`config.mk`:
```
export PLATFORM = ihp-sg13g2
export DESIGN_NAME = store_buffer_flat
export DESIGN_NICKNAME = d
export VERILOG_FILES = /design/src/rtl/store_buffer_if.sv /design/src/rtl/store_buffer.sv /design/src/flat_wrapper.sv
export SDC_FILE = /design/constraint.sdc
export NUM_CORES = 1
export LEC_CHECK = 0
export ABC_CLOCK_PERIOD_IN_PS = 2100
export BUFFER_PORTS_ARGS = -buffer_cell sg13g2_buf_2
export CORE_UTILIZATION = 49
export CTS_CLUSTER_SIZE = 8
export DETAILED_ROUTE_END_ITERATION = 6
export PLACE_DENSITY = 0.72
export SLEW_MARGIN = 20
export SYNTH_ARGS = -nofsm -noshare
export SYNTH_HDL_FRONTEND = slang
export SYNTH_SLANG_ARGS = --single-unit
export TNS_END_PERCENT = 50
```
`constraint.sdc`:
```
create_clock -name clk -period 2.1 [get_ports clk]
set_input_delay 0.21 -clock clk [delete_from_list [all_inputs] [get_ports clk]]
set_output_delay 0.21 -clock clk [all_outputs]
set_load 0.05 [all_outputs]
```
`src/rtl/store_buffer_if.sv`:
```
// Pipeline/memory-side signal bundle of the store buffer. The slave modport is the
// buffer itself; the master modport is the surrounding MEM stage plus data memory.
interface store_buffer_if #(
    parameter int N = 64
);
    logic         st_valid;
    logic [1:0]   st_size;
    logic [N-1:0] st_addr;
    logic [N-1:0] st_data;
    logic         st_ready;
    logic         ld_valid;
    logic [N-1:0] ld_addr;
    logic         ld_dword;
    logic [N-1:0] ld_data;
    logic         ld_stall;
    logic         flush;
    logic         empty;
    logic [1:0]   mem_memwrite;
    logic         mem_dword;
    logic [N-1:0] mem_dataadr;
    logic [N-1:0] mem_writedata;
    logic [N-1:0] mem_readdata;

    modport slave (
        input  st_valid, st_size, st_addr, st_data, ld_valid, ld_addr, ld_dword, flush,
               mem_readdata,
        output st_ready, ld_data, ld_stall, empty, mem_memwrite, mem_dword, mem_dataadr,
               mem_writedata
    );

    modport master (
        output st_valid, st_size, st_addr, st_data, ld_valid, ld_addr, ld_dword, flush,
               mem_readdata,
        input  st_ready, ld_data, ld_stall, empty, mem_memwrite, mem_dword, mem_dataadr,
               mem_writedata
    );
endinterface

```
`src/rtl/store_buffer.sv`:
```
// FIFO store buffer sharing the data-memory port with loads (loads win unless they hit a queued dword).
// Optional STB_PERF_EN adds saturating perf_stall / perf_full counters.
module store_buffer #(
    parameter int N     = 64,
    parameter int DEPTH = 4
) (
    input  logic          clk,
    input  logic          reset_n,
    store_buffer_if.slave bus
`ifdef STB_PERF_EN
    ,
    output logic [31:0]   perf_stall,
    output logic [31:0]   perf_full
`endif
);
    localparam int PW = (DEPTH > 1) ? $clog2(DEPTH) : 1;
    localparam int CW = $clog2(DEPTH + 1);

    typedef enum logic [1:0] {PORT_IDLE, PORT_LOAD, PORT_DRAIN} port_e;

    typedef struct packed {
        logic [1:0]   size;
        logic [N-1:0] addr;
        logic [N-1:0] data;
    } entry_t;

    entry_t           entries_q [DEPTH];
    logic [DEPTH-1:0] valid_q, valid_d;
    logic [PW-1:0]    head_q, head_d, tail_q, tail_d;
    logic [CW-1:0]    count_q, count_d;
    logic             hazard, push, pop;
    port_e            port_sel;

    always_comb begin
        hazard = 1'b0;
        for (int i = 0; i < DEPTH; i++) begin
            if (valid_q[i] && entries_q[i].addr[N-1:3] == bus.ld_addr[N-1:3]) begin
                hazard = 1'b1;
            end
        end
        hazard = hazard && bus.ld_valid;
    end

    // The port is held idle during reset so a stale queue cannot write memory at the reset edge.
    always_comb begin
        port_sel = PORT_IDLE;
        if (!reset_n) begin
            port_sel = PORT_IDLE;
        end else if (bus.ld_valid && !hazard) begin
            port_sel = PORT_LOAD;
        end else if (count_q != '0) begin
            port_sel = PORT_DRAIN;
        end
    end

    // NOTE: every output gets a default before the case so no path leaves it unassigned (no latch).
    always_comb begin
        bus.mem_memwrite  = 2'd0;
        bus.mem_dword     = 1'b0;
        bus.mem_dataadr   = '0;
        bus.mem_writedata = '0;
        bus.ld_data       = '0;
        bus.ld_stall      = 1'b0;
        case (port_sel)
            PORT_LOAD: begin
                bus.mem_dataadr = bus.ld_addr;
                bus.mem_dword   = bus.ld_dword;
                bus.ld_data     = bus.mem_readdata;
            end
            PORT_DRAIN: begin
                bus.mem_dataadr   = entries_q[head_q].addr;
                bus.mem_memwrite  = entries_q[head_q].size;
                bus.mem_writedata = entries_q[head_q].data;
                bus.ld_stall      = bus.ld_valid;
            end
            default: ;
        endcase
    end

    assign bus.st_ready = !reset_n || ((count_q < CW'(DEPTH)) && !bus.flush);
    assign bus.empty    = !reset_n || (count_q == '0);

    // Size 0 completes the handshake but never occupies an entry.
    assign push = reset_n && bus.st_valid && bus.st_ready && (bus.st_size != 2'd0);
    assign pop  = (port_sel == PORT_DRAIN);

    always_comb begin
        head_d  = pop  ? PW'(head_q + 1'b1) : head_q;
        tail_d  = push ? PW'(tail_q + 1'b1) : tail_q;
        count_d = count_q + CW'(push) - CW'(pop);
        valid_d = valid_q;
        if (pop) begin
            valid_d[head_q] = 1'b0;
        end
        if (push) begin
            valid_d[tail_q] = 1'b1;
        end
    end

    // NOTE: sequential state uses non-blocking assignments so every register samples pre-edge values.
    always_ff @(posedge clk) begin
        if (!reset_n) begin
            head_q  <= '0;
            tail_q  <= '0;
            count_q <= '0;
            valid_q <= '0;
        end else begin
            head_q  <= head_d;
            tail_q  <= tail_d;
            count_q <= count_d;
            valid_q <= valid_d;
        end
    end

    // NOTE: entry storage is not reset; valid_q alone decides whether an entry's contents matter.
    always_ff @(posedge clk) begin
        if (push) begin
            entries_q[tail_q] <= {bus.st_size, bus.st_addr, bus.st_data};
        end
    end

`ifdef STB_PERF_EN
    logic [31:0] perf_stall_q, perf_full_q;

    always_ff @(posedge clk) begin
        if (!reset_n) begin
            perf_stall_q <= '0;
            perf_full_q  <= '0;
        end else begin
            if (bus.ld_stall && perf_stall_q != 32'hFFFF_FFFF) begin
                perf_stall_q <= perf_stall_q + 32'd1;
            end
            if (bus.st_valid && !bus.st_ready && perf_full_q != 32'hFFFF_FFFF) begin
                perf_full_q <= perf_full_q + 32'd1;
            end
        end
    end

    assign perf_stall = perf_stall_q;
    assign perf_full  = perf_full_q;
`endif
endmodule

```
`src/flat_wrapper.sv`:
```
// flat-port wrapper written by rule: the top's interface ports become plain ports
module store_buffer_flat 
#(
    parameter int N     = 64,
    parameter int DEPTH = 4
)
  (clk, reset_n, bus_st_valid, bus_st_size, bus_st_addr, bus_st_data, bus_ld_valid, bus_ld_addr, bus_ld_dword, bus_flush, bus_mem_readdata, bus_st_ready, bus_ld_data, bus_ld_stall, bus_empty, bus_mem_memwrite, bus_mem_dword, bus_mem_dataadr, bus_mem_writedata);
  store_buffer_if #(.N(N)) bus_i ();
  input  logic clk;
  input  logic reset_n;
  input wire logic [$bits(bus_i.st_valid)-1:0] bus_st_valid;
  input wire logic [$bits(bus_i.st_size)-1:0] bus_st_size;
  input wire logic [$bits(bus_i.st_addr)-1:0] bus_st_addr;
  input wire logic [$bits(bus_i.st_data)-1:0] bus_st_data;
  input wire logic [$bits(bus_i.ld_valid)-1:0] bus_ld_valid;
  input wire logic [$bits(bus_i.ld_addr)-1:0] bus_ld_addr;
  input wire logic [$bits(bus_i.ld_dword)-1:0] bus_ld_dword;
  input wire logic [$bits(bus_i.flush)-1:0] bus_flush;
  input wire logic [$bits(bus_i.mem_readdata)-1:0] bus_mem_readdata;
  output wire logic [$bits(bus_i.st_ready)-1:0] bus_st_ready;
  output wire logic [$bits(bus_i.ld_data)-1:0] bus_ld_data;
  output wire logic [$bits(bus_i.ld_stall)-1:0] bus_ld_stall;
  output wire logic [$bits(bus_i.empty)-1:0] bus_empty;
  output wire logic [$bits(bus_i.mem_memwrite)-1:0] bus_mem_memwrite;
  output wire logic [$bits(bus_i.mem_dword)-1:0] bus_mem_dword;
  output wire logic [$bits(bus_i.mem_dataadr)-1:0] bus_mem_dataadr;
  output wire logic [$bits(bus_i.mem_writedata)-1:0] bus_mem_writedata;
  assign bus_i.st_valid = bus_st_valid;
  assign bus_i.st_size = bus_st_size;
  assign bus_i.st_addr = bus_st_addr;
  assign bus_i.st_data = bus_st_data;
  assign bus_i.ld_valid = bus_ld_valid;
  assign bus_i.ld_addr = bus_ld_addr;
  assign bus_i.ld_dword = bus_ld_dword;
  assign bus_i.flush = bus_flush;
  assign bus_i.mem_readdata = bus_mem_readdata;
  assign bus_st_ready = bus_i.st_ready;
  assign bus_ld_data = bus_i.ld_data;
  assign bus_ld_stall = bus_i.ld_stall;
  assign bus_empty = bus_i.empty;
  assign bus_mem_memwrite = bus_i.mem_memwrite;
  assign bus_mem_dword = bus_i.mem_dword;
  assign bus_mem_dataadr = bus_i.mem_dataadr;
  assign bus_mem_writedata = bus_i.mem_writedata;
  store_buffer #(.N(N), .DEPTH(DEPTH)) u_core (.clk(clk), .reset_n(reset_n), .bus(bus_i));
endmodule
```
==> run summary, run 1 <==
Status - finished, violations left
Failing checks - max-fanout violations, negative setup slack
F_max - 389 MHz
Sequential fraction of design power - 53.3%
Combinational share of power - 12.7%
Period utilisation layout - 122%
Worst setup path start - u_core.entries_q[3][83]$_DFFE_PP_
Distinct cell type count after synthesis - 39
Vias/cell - 5.96
Synth warn - 1
DR pass1 iterations - 5
DIE WIDTH - 359 µm
Sw Pwr - 5.51 mW
Worst-path clk slew - 0.02 ns
Worst r2r dst - u_core.count_q[1]$_SDFF_PN0_
Leading area contributor after synthesis - dfrbpq_1
RSZ-0062 raised after global routing - yes
Antenna diodes - 0
Worst slew pin tran - 0.374 ns
Sequential share of the synthesized area - 50.9%
Global route total overflow - 0
Final Hold Viols - 0
Setup WS pre-CTS - -0.363 ns
GR Util All Layers - 13.3%
Mapped Cells - 2135
Dpl cell area - 61200 µm²
Register-to-register setup slack - -0.33 ns
Vias - 21.0k
Clk_skew - 0.00752 ns
Area delta synth->final - 34.9%
Synth cell count leaders - dfrbpq_1, mux2_1, and2_1, xor2_1, mux4_1
Max-fanout violation count - 1
Nets@finish - 3771
TritonCTS clock tree - built
Layout cell share with drive strength beyond 1 - 23.7%
Clock Latency Late Sink - 0.34 ns
Reg2reg start - u_core.entries_q[3][83]$_DFFE_PP_
Minimum clock period after layout - 2.57 ns
Most area-consuming cells after synthesis - dfrbpq_1, mux2_1, mux4_1, xor2_1, and2_1
Dominant synthesized flop cell - dfrbpq_1
WL final - 135000 µm
# DRC - 0
Min-Delay Path Class - in2reg
Die ar. - 129000 µm²
Core box area - 104000 µm²
Post-Place Cells - 3389
Most frequent cell after synthesis - dfrbpq_1
Synth Cell Area - 51300 µm²
VDD IR-drop max - 13.2 mV
Setup ws final - -0.471 ns
First-pass GRT wire length - 190000 µm
Crit-path max FO - 8
Max Cap Viol - 0
Clock Power Share - 34.0%
Hold Path Cell Cnt - 2
Crit Path Category - reg2out
Power Internal - 23.9 mW
Post-Layout Inst Area - 69200 µm²
Power Density - 424 nW/µm²
Largest net degree at the start of global routing - 17
Post-Layout Cell Count - 3519
Net Sw Frac - 18.8%
CTS root buffer - buf_16
IO Port Bufs - 461
1st-iter DRT viols - 1340
Final core occ - 66.7%
HPWL Detailed - 107000 µm
Leakage - 2810 nW
Initial antenna violation count - 0
H-tree depth - 4
Taps Inserted - 0
Rows - 85
CP endpoint kind - output pin
Type of origin of the critical path - register
Slew HR - 85.1%
Syn Area/Cell - 24.0 µm²
Crit path capture - bus_mem_dataadr[5]
CTS Sinks - 533
Die height - 359 µm
Total CTS buffers - 84
Routability cong. - 0.607
Total Power - 29.4 mW
Req. time, crit path - 1.89 ns
FF-to-FF path depth - 21
Vias in the first global route - 22.6k
Clock Path Buffers - 3
I/O Pins - 462
FF+latch count, synth - 533
Critical path arrival - 2.36 ns
Count of final setup violators - 201
Final Max Slew Viols - 0
Initial Utilization - 49.4%
Routed len/inst - 38.3 µm
Synth top area share - 50.9%
Remaining antenna violation count - 0
==> through the flow <==
stage               hold WS [ns]  TNS [ns]
CTS                       0.0143    -80.17
global route             0.00953   -116.57
global placement           0.308    -50.05
floorplan                  0.282         0
detailed placement         0.309    -58.33
finish                    0.0840    -82.70
==> logic make-up after synthesis <==
kind of cell           synth area share [%]
multiplexers                           28.0
flip-flops                             50.9
AND/OR/NAND/NOR                        7.62
buffers and inverters                  5.78
XOR/XNOR                               4.95
AO/OA/AOI/OAI                          2.71
other                                0.0141
==> power groups by stage <==
stage	Clock (mW)	Sequential, mW	Combinational, mW
after floorplan	0	15.6	2.20
after global placement	0	15.7	3.31
after detailed placement	0	15.7	3.34
after CTS	10.0	15.6	3.61
after global routing	10.4	15.7	3.95
final	9.98	15.7	3.74
==> layout make-up <==
| class | instances | area (µm²) |
|---|---|---|
| sequential | 533 | 26100 |
| multi-input combinational | 1351 | 22400 |
| inverter | 57 | 314 |
| clock buffer | 98 | 4420 |
| timing repair buffer | 947 | 12100 |
| tie | 533 | 3870 |
| fill | 4492 | 34600 |
==> cell usage in the layout, fill, tap and decap left out, drive strengths merged, types with 57 or more instances in the layout <==
cell and n:
xor2 141, tiehi 533, inv 57, nor4 57, mux2 519, nor2b 64, a21o 64, buf 1045
mux4 130, and2 196, dfrbpq 533
==> layer usage <==
metal | vias up | global-route usage, % | routed length, µm
Metal1 | 10396 | - | -
Metal2 | 9850 | 30.3 | 65600
Metal3 | 686 | 22.5 | 62700
Metal4 | 31 | 0.851 | 5910
Metal5 | - | 0.147 | 515
==> critical path: stages, from the launching register on <==
cell,delay [ns]
dfrbpq_2,0.19
inv_2,0.03
a22oi_1,0.17
nand4_1,0.29
nor4_1,0.19
buf_2,0.13
nand4_1,0.10
buf_4,0.12
buf_2,0.09
and4_2,0.20
buf_16,0.13
and2_1,0.08
a21o_1,0.17
buf_4,0.14
==> state kept, by name, summed over array words and instances, names as in the netlist, named ones only <==
signal            flops
u_core.head_q         2
u_core.tail_q         2
u_core.entries_q    520
u_core.count_q        3
u_core.valid_q        4
==> how the worst min path moves through the flow <==
stage,startpoint,to,slack [ns]
3_5_place_dp,u_core.entries_q[1][38]$_DFFE_PP_,u_core.entries_q[1][38]$_DFFE_PP_,0.31
3_3_place_gp,u_core.entries_q[1][47]$_DFFE_PP_,u_core.entries_q[1][47]$_DFFE_PP_,0.31
4_1_cts,bus_st_addr[32],u_core.entries_q[1][96]$_DFFE_PP_,0.01
2_1_floorplan,u_core.valid_q[3]$_SDFF_PN0_,u_core.valid_q[3]$_SDFF_PN0_,0.28
6_report,bus_st_addr[14],u_core.entries_q[0][78]$_DFFE_PP_,0.08
5_1_grt,bus_st_data[7],u_core.entries_q[1][7]$_DFFE_PP_,0.01
==> repair_timing <==
action	CTS	global route
pin swaps	43	46
setup endpoints to repair	196	201
hold buffers	0	0
resized for setup	361	84
hold endpoints to repair	0	0
setup buffers	34	6
Power figures use the tool's default switching activity.
==> run 2: changes to the inputs <==
--- a/config.mk
+++ b/config.mk
@@ -7,7 +7,9 @@
 export LEC_CHECK = 0
 export ABC_CLOCK_PERIOD_IN_PS = 2100
 export BUFFER_PORTS_ARGS = -buffer_cell sg13g2_buf_2
+export CORE_MARGIN = 20
 export CORE_UTILIZATION = 49
+export CTS_BUF_LIST = sg13g2_buf_16
 export CTS_CLUSTER_SIZE = 8
 export DETAILED_ROUTE_END_ITERATION = 6
 export PLACE_DENSITY = 0.72
==> run 2 against run 1 <==
The flow still finishes with violations (max-fanout violations, negative setup slack). Clock power about the same. Cell count fell by 1.1%. Core utilization increased by 0.90 points. Combinational power about the same. Power hardly changed. Non-clock buffer count is 40 lower. Sequential power about the same. Fmax decreased by 2.2%. Register-to-register slack got worse by 0.19 ns. Worst setup slack worse by 0.057 ns. Clock-buffer cell count is 1 lower. Die area grew 2.8%. Largest cell class unchanged.
==> run summary, run 2 (synthesis results as in run 1) <==
Status - finished, violations left (unchanged)
Failing checks - max-fanout violations, negative setup slack (unchanged)
Taps Inserted - 0 (unchanged)
Req. time, crit path - 1.89 ns (about the same)
Largest Register - u_core.entries_q (unchanged)
Clk_skew - 0.00962 ns (was 0.00752 ns)
Area delta synth->final - 35.1% (was 34.9%)
Register-to-register setup slack - -0.52 ns (was -0.33 ns)
F_max - 381 MHz (was 389 MHz)
Post-Layout Cell Count - 3479 (was 3519)
Initial antenna violation count - 0 (unchanged)
CP endpoint kind - output pin (unchanged)
Clock Path Buffers - 3 (unchanged)
Worst slew pin tran - 0.394 ns (was 0.374 ns)
Setup tns final - -89.47 ns (was -82.70 ns)
Min-Delay Path Class - in2reg (unchanged)
Rows - 84 (was 85)
IO Port Bufs - 461 (unchanged)
Routed len/inst - 39.0 µm (was 38.3 µm)
Total CTS buffers - 84 (unchanged)
Max Cap Viol - 0 (unchanged)
Layout cell share with drive strength beyond 1 - 23.1% (was 23.7%)
Type of origin of the critical path - register (unchanged)
Crit-path max FO - 5 (was 8)
Slew HR - 84.3% (was 85.1%)
Regs by FF count - u_core.entries_q: 520 flops, u_core.valid_q: 4 flops, u_core.count_q: 3 flops (unchanged)
Hold-fix buffers, CTS - 0 (unchanged)
Commonest non-fill, non-tap cell in the layout - tiehi (unchanged)
GR Util All Layers - 13.0% (was 13.3%)
Minimum clock period after layout - 2.63 ns (was 2.57 ns)
Most frequent cells in the layout - tiehi, dfrbpq_1, mux2_1 (unchanged)
Max reg flops - 520 (unchanged)
Remaining antenna violation count - 0 (unchanged)
HPWL Detailed - 107000 µm (about the same)
Global route total overflow - 0 (unchanged)
Setup WS pre-CTS - -0.403 ns (was -0.363 ns)
Initial Utilization - 50.0% (was 49.4%)
Critical path arrival - 2.42 ns (was 2.36 ns)
Leakage - 2750 nW (was 2810 nW)
Largest net degree at the start of global routing - 17 (unchanged)
Setup ws final - -0.527 ns (was -0.471 ns)
Vias in the first global route - 22.3k (was 22.6k)
Final Max Slew Viols - 0 (unchanged)
# DRC - 0 (unchanged)
I/O Pins - 462 (unchanged)
Final Hold Viols - 0 (unchanged)
TritonCTS clock tree - built (unchanged)
Routability cong. - 0.684 (was 0.607)
Die height - 364 µm (was 359 µm)
First-pass GRT wire length - 192000 µm (was 190000 µm)
Total Power - 29.4 mW (about the same)
Nets@finish - 3731 (was 3771)
Crit-path cells - buf_1 -> nor2b_1 -> nor4_1 -> nand4_1 -> nor4_2 -> nand4_1 -> buf_1 -> buf_1 -> and4_2 -> buf_8 -> buf_16 -> buf_8 -> and2_1 -> a21o_1 -> buf_8 (was inv_2 -> a22oi_1 -> nand4_1 -> nor4_1 -> buf_2 -> nand4_1 -> buf_4 -> buf_2 -> and4_2 -> buf_16 -> and2_1 -> a21o_1 -> buf_4)
Post-Place Cells - 3360 (was 3389)
WL final - 136000 µm (was 135000 µm)
VDD IR-drop max - 8.48 mV (was 13.2 mV)
Antenna diodes - 0 (unchanged)
Max-fanout violation count - 1 (unchanged)
Worst-path clk slew - 0.02 ns (about the same)
CP top delay family - simple AND/OR/NAND/NOR gates (unchanged)
Vias - 21.0k (about the same)
Clock Latency Late Sink - 0.34 ns (about the same)
H-tree depth - 4 (unchanged)
Period utilisation layout - 125% (was 122%)
Final core occ - 67.6% (was 66.7%)
RSZ-0062 raised after global routing - yes (unchanged)
Core box area - 103000 µm² (was 104000 µm²)
DIE WIDTH - 364 µm (was 359 µm)
CTS root buffer - buf_16 (unchanged)
Power Density - 424 nW/µm² (about the same)
Slowest CP cell - nor4_1 (was nand4_1)
DR pass1 iterations - 5 (unchanged)
1st-iter DRT viols - 1252 (was 1340)
CP max stage delay - 0.26 ns (was 0.29 ns)
Worst Path Buf+Inv - 7 (was 6)
CTS Sinks - 533 (unchanged)
Count of final setup violators - 201 (unchanged)
Vias/cell - 6.03 (was 5.96)
Crit Path Category - reg2out (unchanged)
Die ar. - 132000 µm² (was 129000 µm²)
==> run 2: cell count changes in the layout (fill, tap and decap cells not counted), sizes merged <==
cell  before   now
inv       57    58
buf     1045  1004
==> run 2: worst paths after layout <==
| kind | startpoint | end | cells past startpoint |
|---|---|---|---|
| setup / recovery | u_core.entries_q[3][112]$_DFFE_PP_ | bus_mem_dataadr[18] | 15 |
| setup reg to reg | u_core.entries_q[3][112]$_DFFE_PP_ | u_core.count_q[1]$_SDFF_PN0_ | 22 |
| hold / removal | bus_st_addr[7] | u_core.entries_q[1][71]$_DFFE_PP_ | 3 |
| hold reg to reg | u_core.entries_q[0][49]$_DFFE_PP_ | u_core.entries_q[0][49]$_DFFE_PP_ | 1 |
==> run 2: metal layers <==
metal	GRT usage, %	share of wire (%)	wire length [µm]
Metal3	21.6	46	62200
Metal5	0.124	0.43	587
Metal2	30.5	50	67600
Metal4	0.747	3.9	5330
==> run 2: metrics by stage <==
stage,hold WS [ns],instance area [µm²]
after CTS,0.0150,68700
after global placement,0.308,60900
after detailed placement,0.309,60900
after floorplan,0.282,55200
after global routing,0.00992,69300
final,0.0791,69300
==> run 2: where the power goes <==
group | total (mW) | internal (mW) | switching, mW
clock | 9.96 | 6.70 | 3.26
combinational | 3.76 | 2.01 | 1.74
sequential | 15.7 | 15.1 | 0.528
total | 29.4 | 23.9 | 5.53
==> run 2: timing repair <==
item                       CTS  global route
pin swaps                   36            25
setup buffers               20             5
gates resized for setup    417            74
setup endpoints to repair  198           201
==> run 2: tightest hold or removal path: cells and delay by family <==
family          cells  cell delay [ns]
compound gates      1             0.04
buf+inv             1             0.08
simple gates        1             0.04
==> run 2: final cells by class <==
type | count | area, µm²
Multi-Input combinational cell | 1351 | 22300
Fill cell | 4367 | 33300
Clock inverter | 1 | 10.9
Timing Repair Buffer | 907 | 12300
Sequential cell | 533 | 26100
Tie cell | 533 | 3870
Inverter | 57 | 312
Clock buffer | 97 | 4400
==> run 3: changes to the inputs <==
==> constraint.sdc (replaced) <==
create_clock -name clk -period 2.1 [get_ports clk]
set_input_delay 0.315 -clock clk [delete_from_list [all_inputs] [get_ports clk]]
set_output_delay 0.315 -clock clk [all_outputs]
set_load 0.05 [all_outputs]
==> run 3 against run 2 <==
Sequential share of layout area hardly changed. Non-clock buffer count grew 75. Global-route usage is essentially flat. Flip-flop and latch count stayed put. Combinational power up 2%. Via count increased by 2.4%. Critical path depth fell by 2. Sequential power hardly changed. The flow still finishes with violations (max-fanout violations, negative setup slack). Fmax is 1.4% lower. First-iteration DRC count up 2.9%.
==> run summary, run 3 (synthesis results as in run 1) <==
Taps Inserted - 0 (unchanged)
Vias/cell - 6.05 (was 6.03)
Leakage - 2730 nW (was 2750 nW)
VDD IR-drop max - 9.91 mV (was 8.48 mV)
DIE WIDTH - 364 µm (unchanged)
First-pass GRT wire length - 192000 µm (about the same)
Max reg flops - 520 (unchanged)
Rows - 84 (unchanged)
RSZ-0062 raised after global routing - yes (unchanged)
Period utilisation layout - 127% (was 125%)
Vias in the first global route - 22.8k (was 22.3k)
Metal3 Use GR - 21.3% (was 21.6%)
WL final - 136000 µm (about the same)
Minimum clock period after layout - 2.66 ns (was 2.63 ns)
Type of origin of the critical path - register (unchanged)
Clock Latency Late Sink - 0.34 ns (about the same)
Hold Path Cell Cnt - 3 (unchanged)
I/O Pins - 462 (unchanged)
DR pass1 iterations - 5 (unchanged)
Req. time, crit path - 1.78 ns (was 1.89 ns)
Clock Path Buffers - 3 (unchanged)
F_max - 375 MHz (was 381 MHz)
Hold_ws - 0.186 ns (was 0.0791 ns)
Vias - 21.5k (was 21.0k)
Largest net degree at the start of global routing - 17 (unchanged)
Nets@finish - 3806 (was 3731)
Worst Path Buf+Inv - 5 (was 7)
Power Density - 424 nW/µm² (about the same)
Remaining antenna violation count - 0 (unchanged)
# DRC - 0 (unchanged)
Worst slew pin tran - 0.375 ns (was 0.394 ns)
Global route total overflow - 0 (unchanged)
Crit-path max FO - 8 (was 5)
CP endpoint kind - output pin (unchanged)
H-tree depth - 4 (unchanged)
Layout cell share with drive strength beyond 1 - 23.4% (was 23.1%)
TritonCTS clock tree - built (unchanged)
Setup ws final - -0.565 ns (was -0.527 ns)
Worst-path clk slew - 0.03 ns (was 0.02 ns)
Hold-fix buffers, CTS - 0 (unchanged)
Final Max Slew Viols - 0 (unchanged)
Most frequent cells in the layout - tiehi, dfrbpq_1, mux2_1 (unchanged)
Crit-path cells - xor2_1 -> nor4_2 -> nand4_1 -> nor4_2 -> nand4_1 -> and3_1 -> nor2_2 -> buf_8 -> buf_16 -> buf_1 -> buf_16 -> and2_2 -> buf_4 (was buf_1 -> nor2b_1 -> nor4_1 -> nand4_1 -> nor4_2 -> nand4_1 -> buf_1 -> buf_1 -> and4_2 -> buf_8 -> buf_16 -> buf_8 -> and2_1 -> a21o_1 -> buf_8)
Max Cap Viol - 0 (unchanged)
Area delta synth->final - 35.3% (was 35.1%)
Count of final setup violators - 196 (was 201)
Antenna diodes - 0 (unchanged)
CTS root buffer - buf_16 (unchanged)
Final Hold Viols - 0 (unchanged)
Crit Path Category - reg2out (unchanged)
Metal2 GRT Util - 30.7% (was 30.5%)
CP max stage delay - 0.27 ns (was 0.26 ns)
Initial antenna violation count - 0 (unchanged)
Slowest CP cell - nand4_1 (was nor4_1)
Initial Utilization - 50.0% (unchanged)
Max-fanout violation count - 1 (unchanged)
Most used routing layer - Metal2 (unchanged)
Setup tns final - -98.61 ns (was -89.47 ns)
Die height - 364 µm (unchanged)
Levels on crit path - 13 (was 15)
Grt Metal4 use - 0.770% (was 0.747%)
Routability cong. - 0.613 (was 0.684)
Routed len/inst - 38.4 µm (was 39.0 µm)
CTS Sinks - 533 (unchanged)
1st-iter DRT viols - 1288 (was 1252)
Largest Register - u_core.entries_q (unchanged)
Status - finished, violations left (unchanged)
Min-Delay Path Class - in2reg (unchanged)
FF-to-FF path depth - 9 (was 22)
Total CTS buffers - 84 (unchanged)
Clk_skew - 0.0119 ns (was 0.00962 ns)
CP top delay family - simple AND/OR/NAND/NOR gates (unchanged)
Regs by FF count - u_core.entries_q: 520 flops, u_core.valid_q: 4 flops, u_core.count_q: 3 flops (unchanged)
Commonest non-fill, non-tap cell in the layout - tiehi (unchanged)
Critical path arrival - 2.35 ns (was 2.42 ns)
Slew HR - 85.0% (was 84.3%)
Register-to-register setup slack - 0.11 ns (was -0.52 ns)
Core box area - 103000 µm² (unchanged)
HPWL Detailed - 109000 µm (was 107000 µm)
GR Util All Layers - 13.0% (about the same)
# fillers - 4379 (was 4367)
Die ar. - 132000 µm² (unchanged)
IO Port Bufs - 461 (unchanged)
Failing checks - max-fanout violations, negative setup slack (unchanged)
-- run 3: stage by stage --
stage	area (µm²)	power, mW	utilization [%]	worst slack, ns	std cells
2_1_floorplan	55200	17.8	-	-0.0236	2667
3_3_place_gp	61600	19.1	60.0	-0.575	3442
3_5_place_dp	61600	19.2	60.0	-0.649	3442
4_1_cts	68200	29.2	66.5	-0.568	3543
5_1_grt	69400	30.1	67.7	-0.722	3554
6_report	69400	29.4	67.7	-0.565	3554
-- run 3: final timing paths --
kind	startpoint	end
setup / recovery	u_core.entries_q[3][81]$_DFFE_PP_	bus_mem_writedata[23]
hold / removal	bus_st_addr[7]	u_core.entries_q[1][71]$_DFFE_PP_
setup reg to reg	u_core.entries_q[3][81]$_DFFE_PP_	register
hold reg to reg	u_core.entries_q[3][129]$_DFFE_PP_	u_core.entries_q[3][129]$_DFFE_PP_
-- run 3: repair_timing --
item / 4_1_cts / 5_1_grt
pin swaps: 17 / 39
setup buffers: 3 / 12
setup endpoints to repair: 200 / 200
gates cloned: 0 / 0
resized for setup: 326 / 136
-- run 3: cell type report --
cell class                      instances  area [µm²]  share of cell area (%)
Timing Repair Buffer                  982       12300                    17.7
Multi-Input combinational cell       1351       22400                    32.3
Clock buffer                           97        4400                    6.34
Sequential cell                       533       26100                    37.6
Clock inverter                          1        10.9                  0.0157
Tie cell                              533        3870                    5.57
Inverter                               57         312                   0.450
-- run 3: report_power, final --
part,total [mW],switching [mW],internal (mW)
registers,15.6,0.467,15.1
logic,3.85,1.82,2.03
clock network,9.96,3.25,6.70
total,29.4,5.53,23.9
-- run 3: metal layers --
layer / part of all wire, % / wire length, µm
Metal5: 0.59 / 812
Metal4: 4.5 / 6160
Metal3: 45 / 61300
Metal2: 50 / 68200
-- run 3: worst min-delay path, stage by stage --
cell	delay [ns]
buf_2	0.09
nand2_1	0.04
o21ai_1	0.04
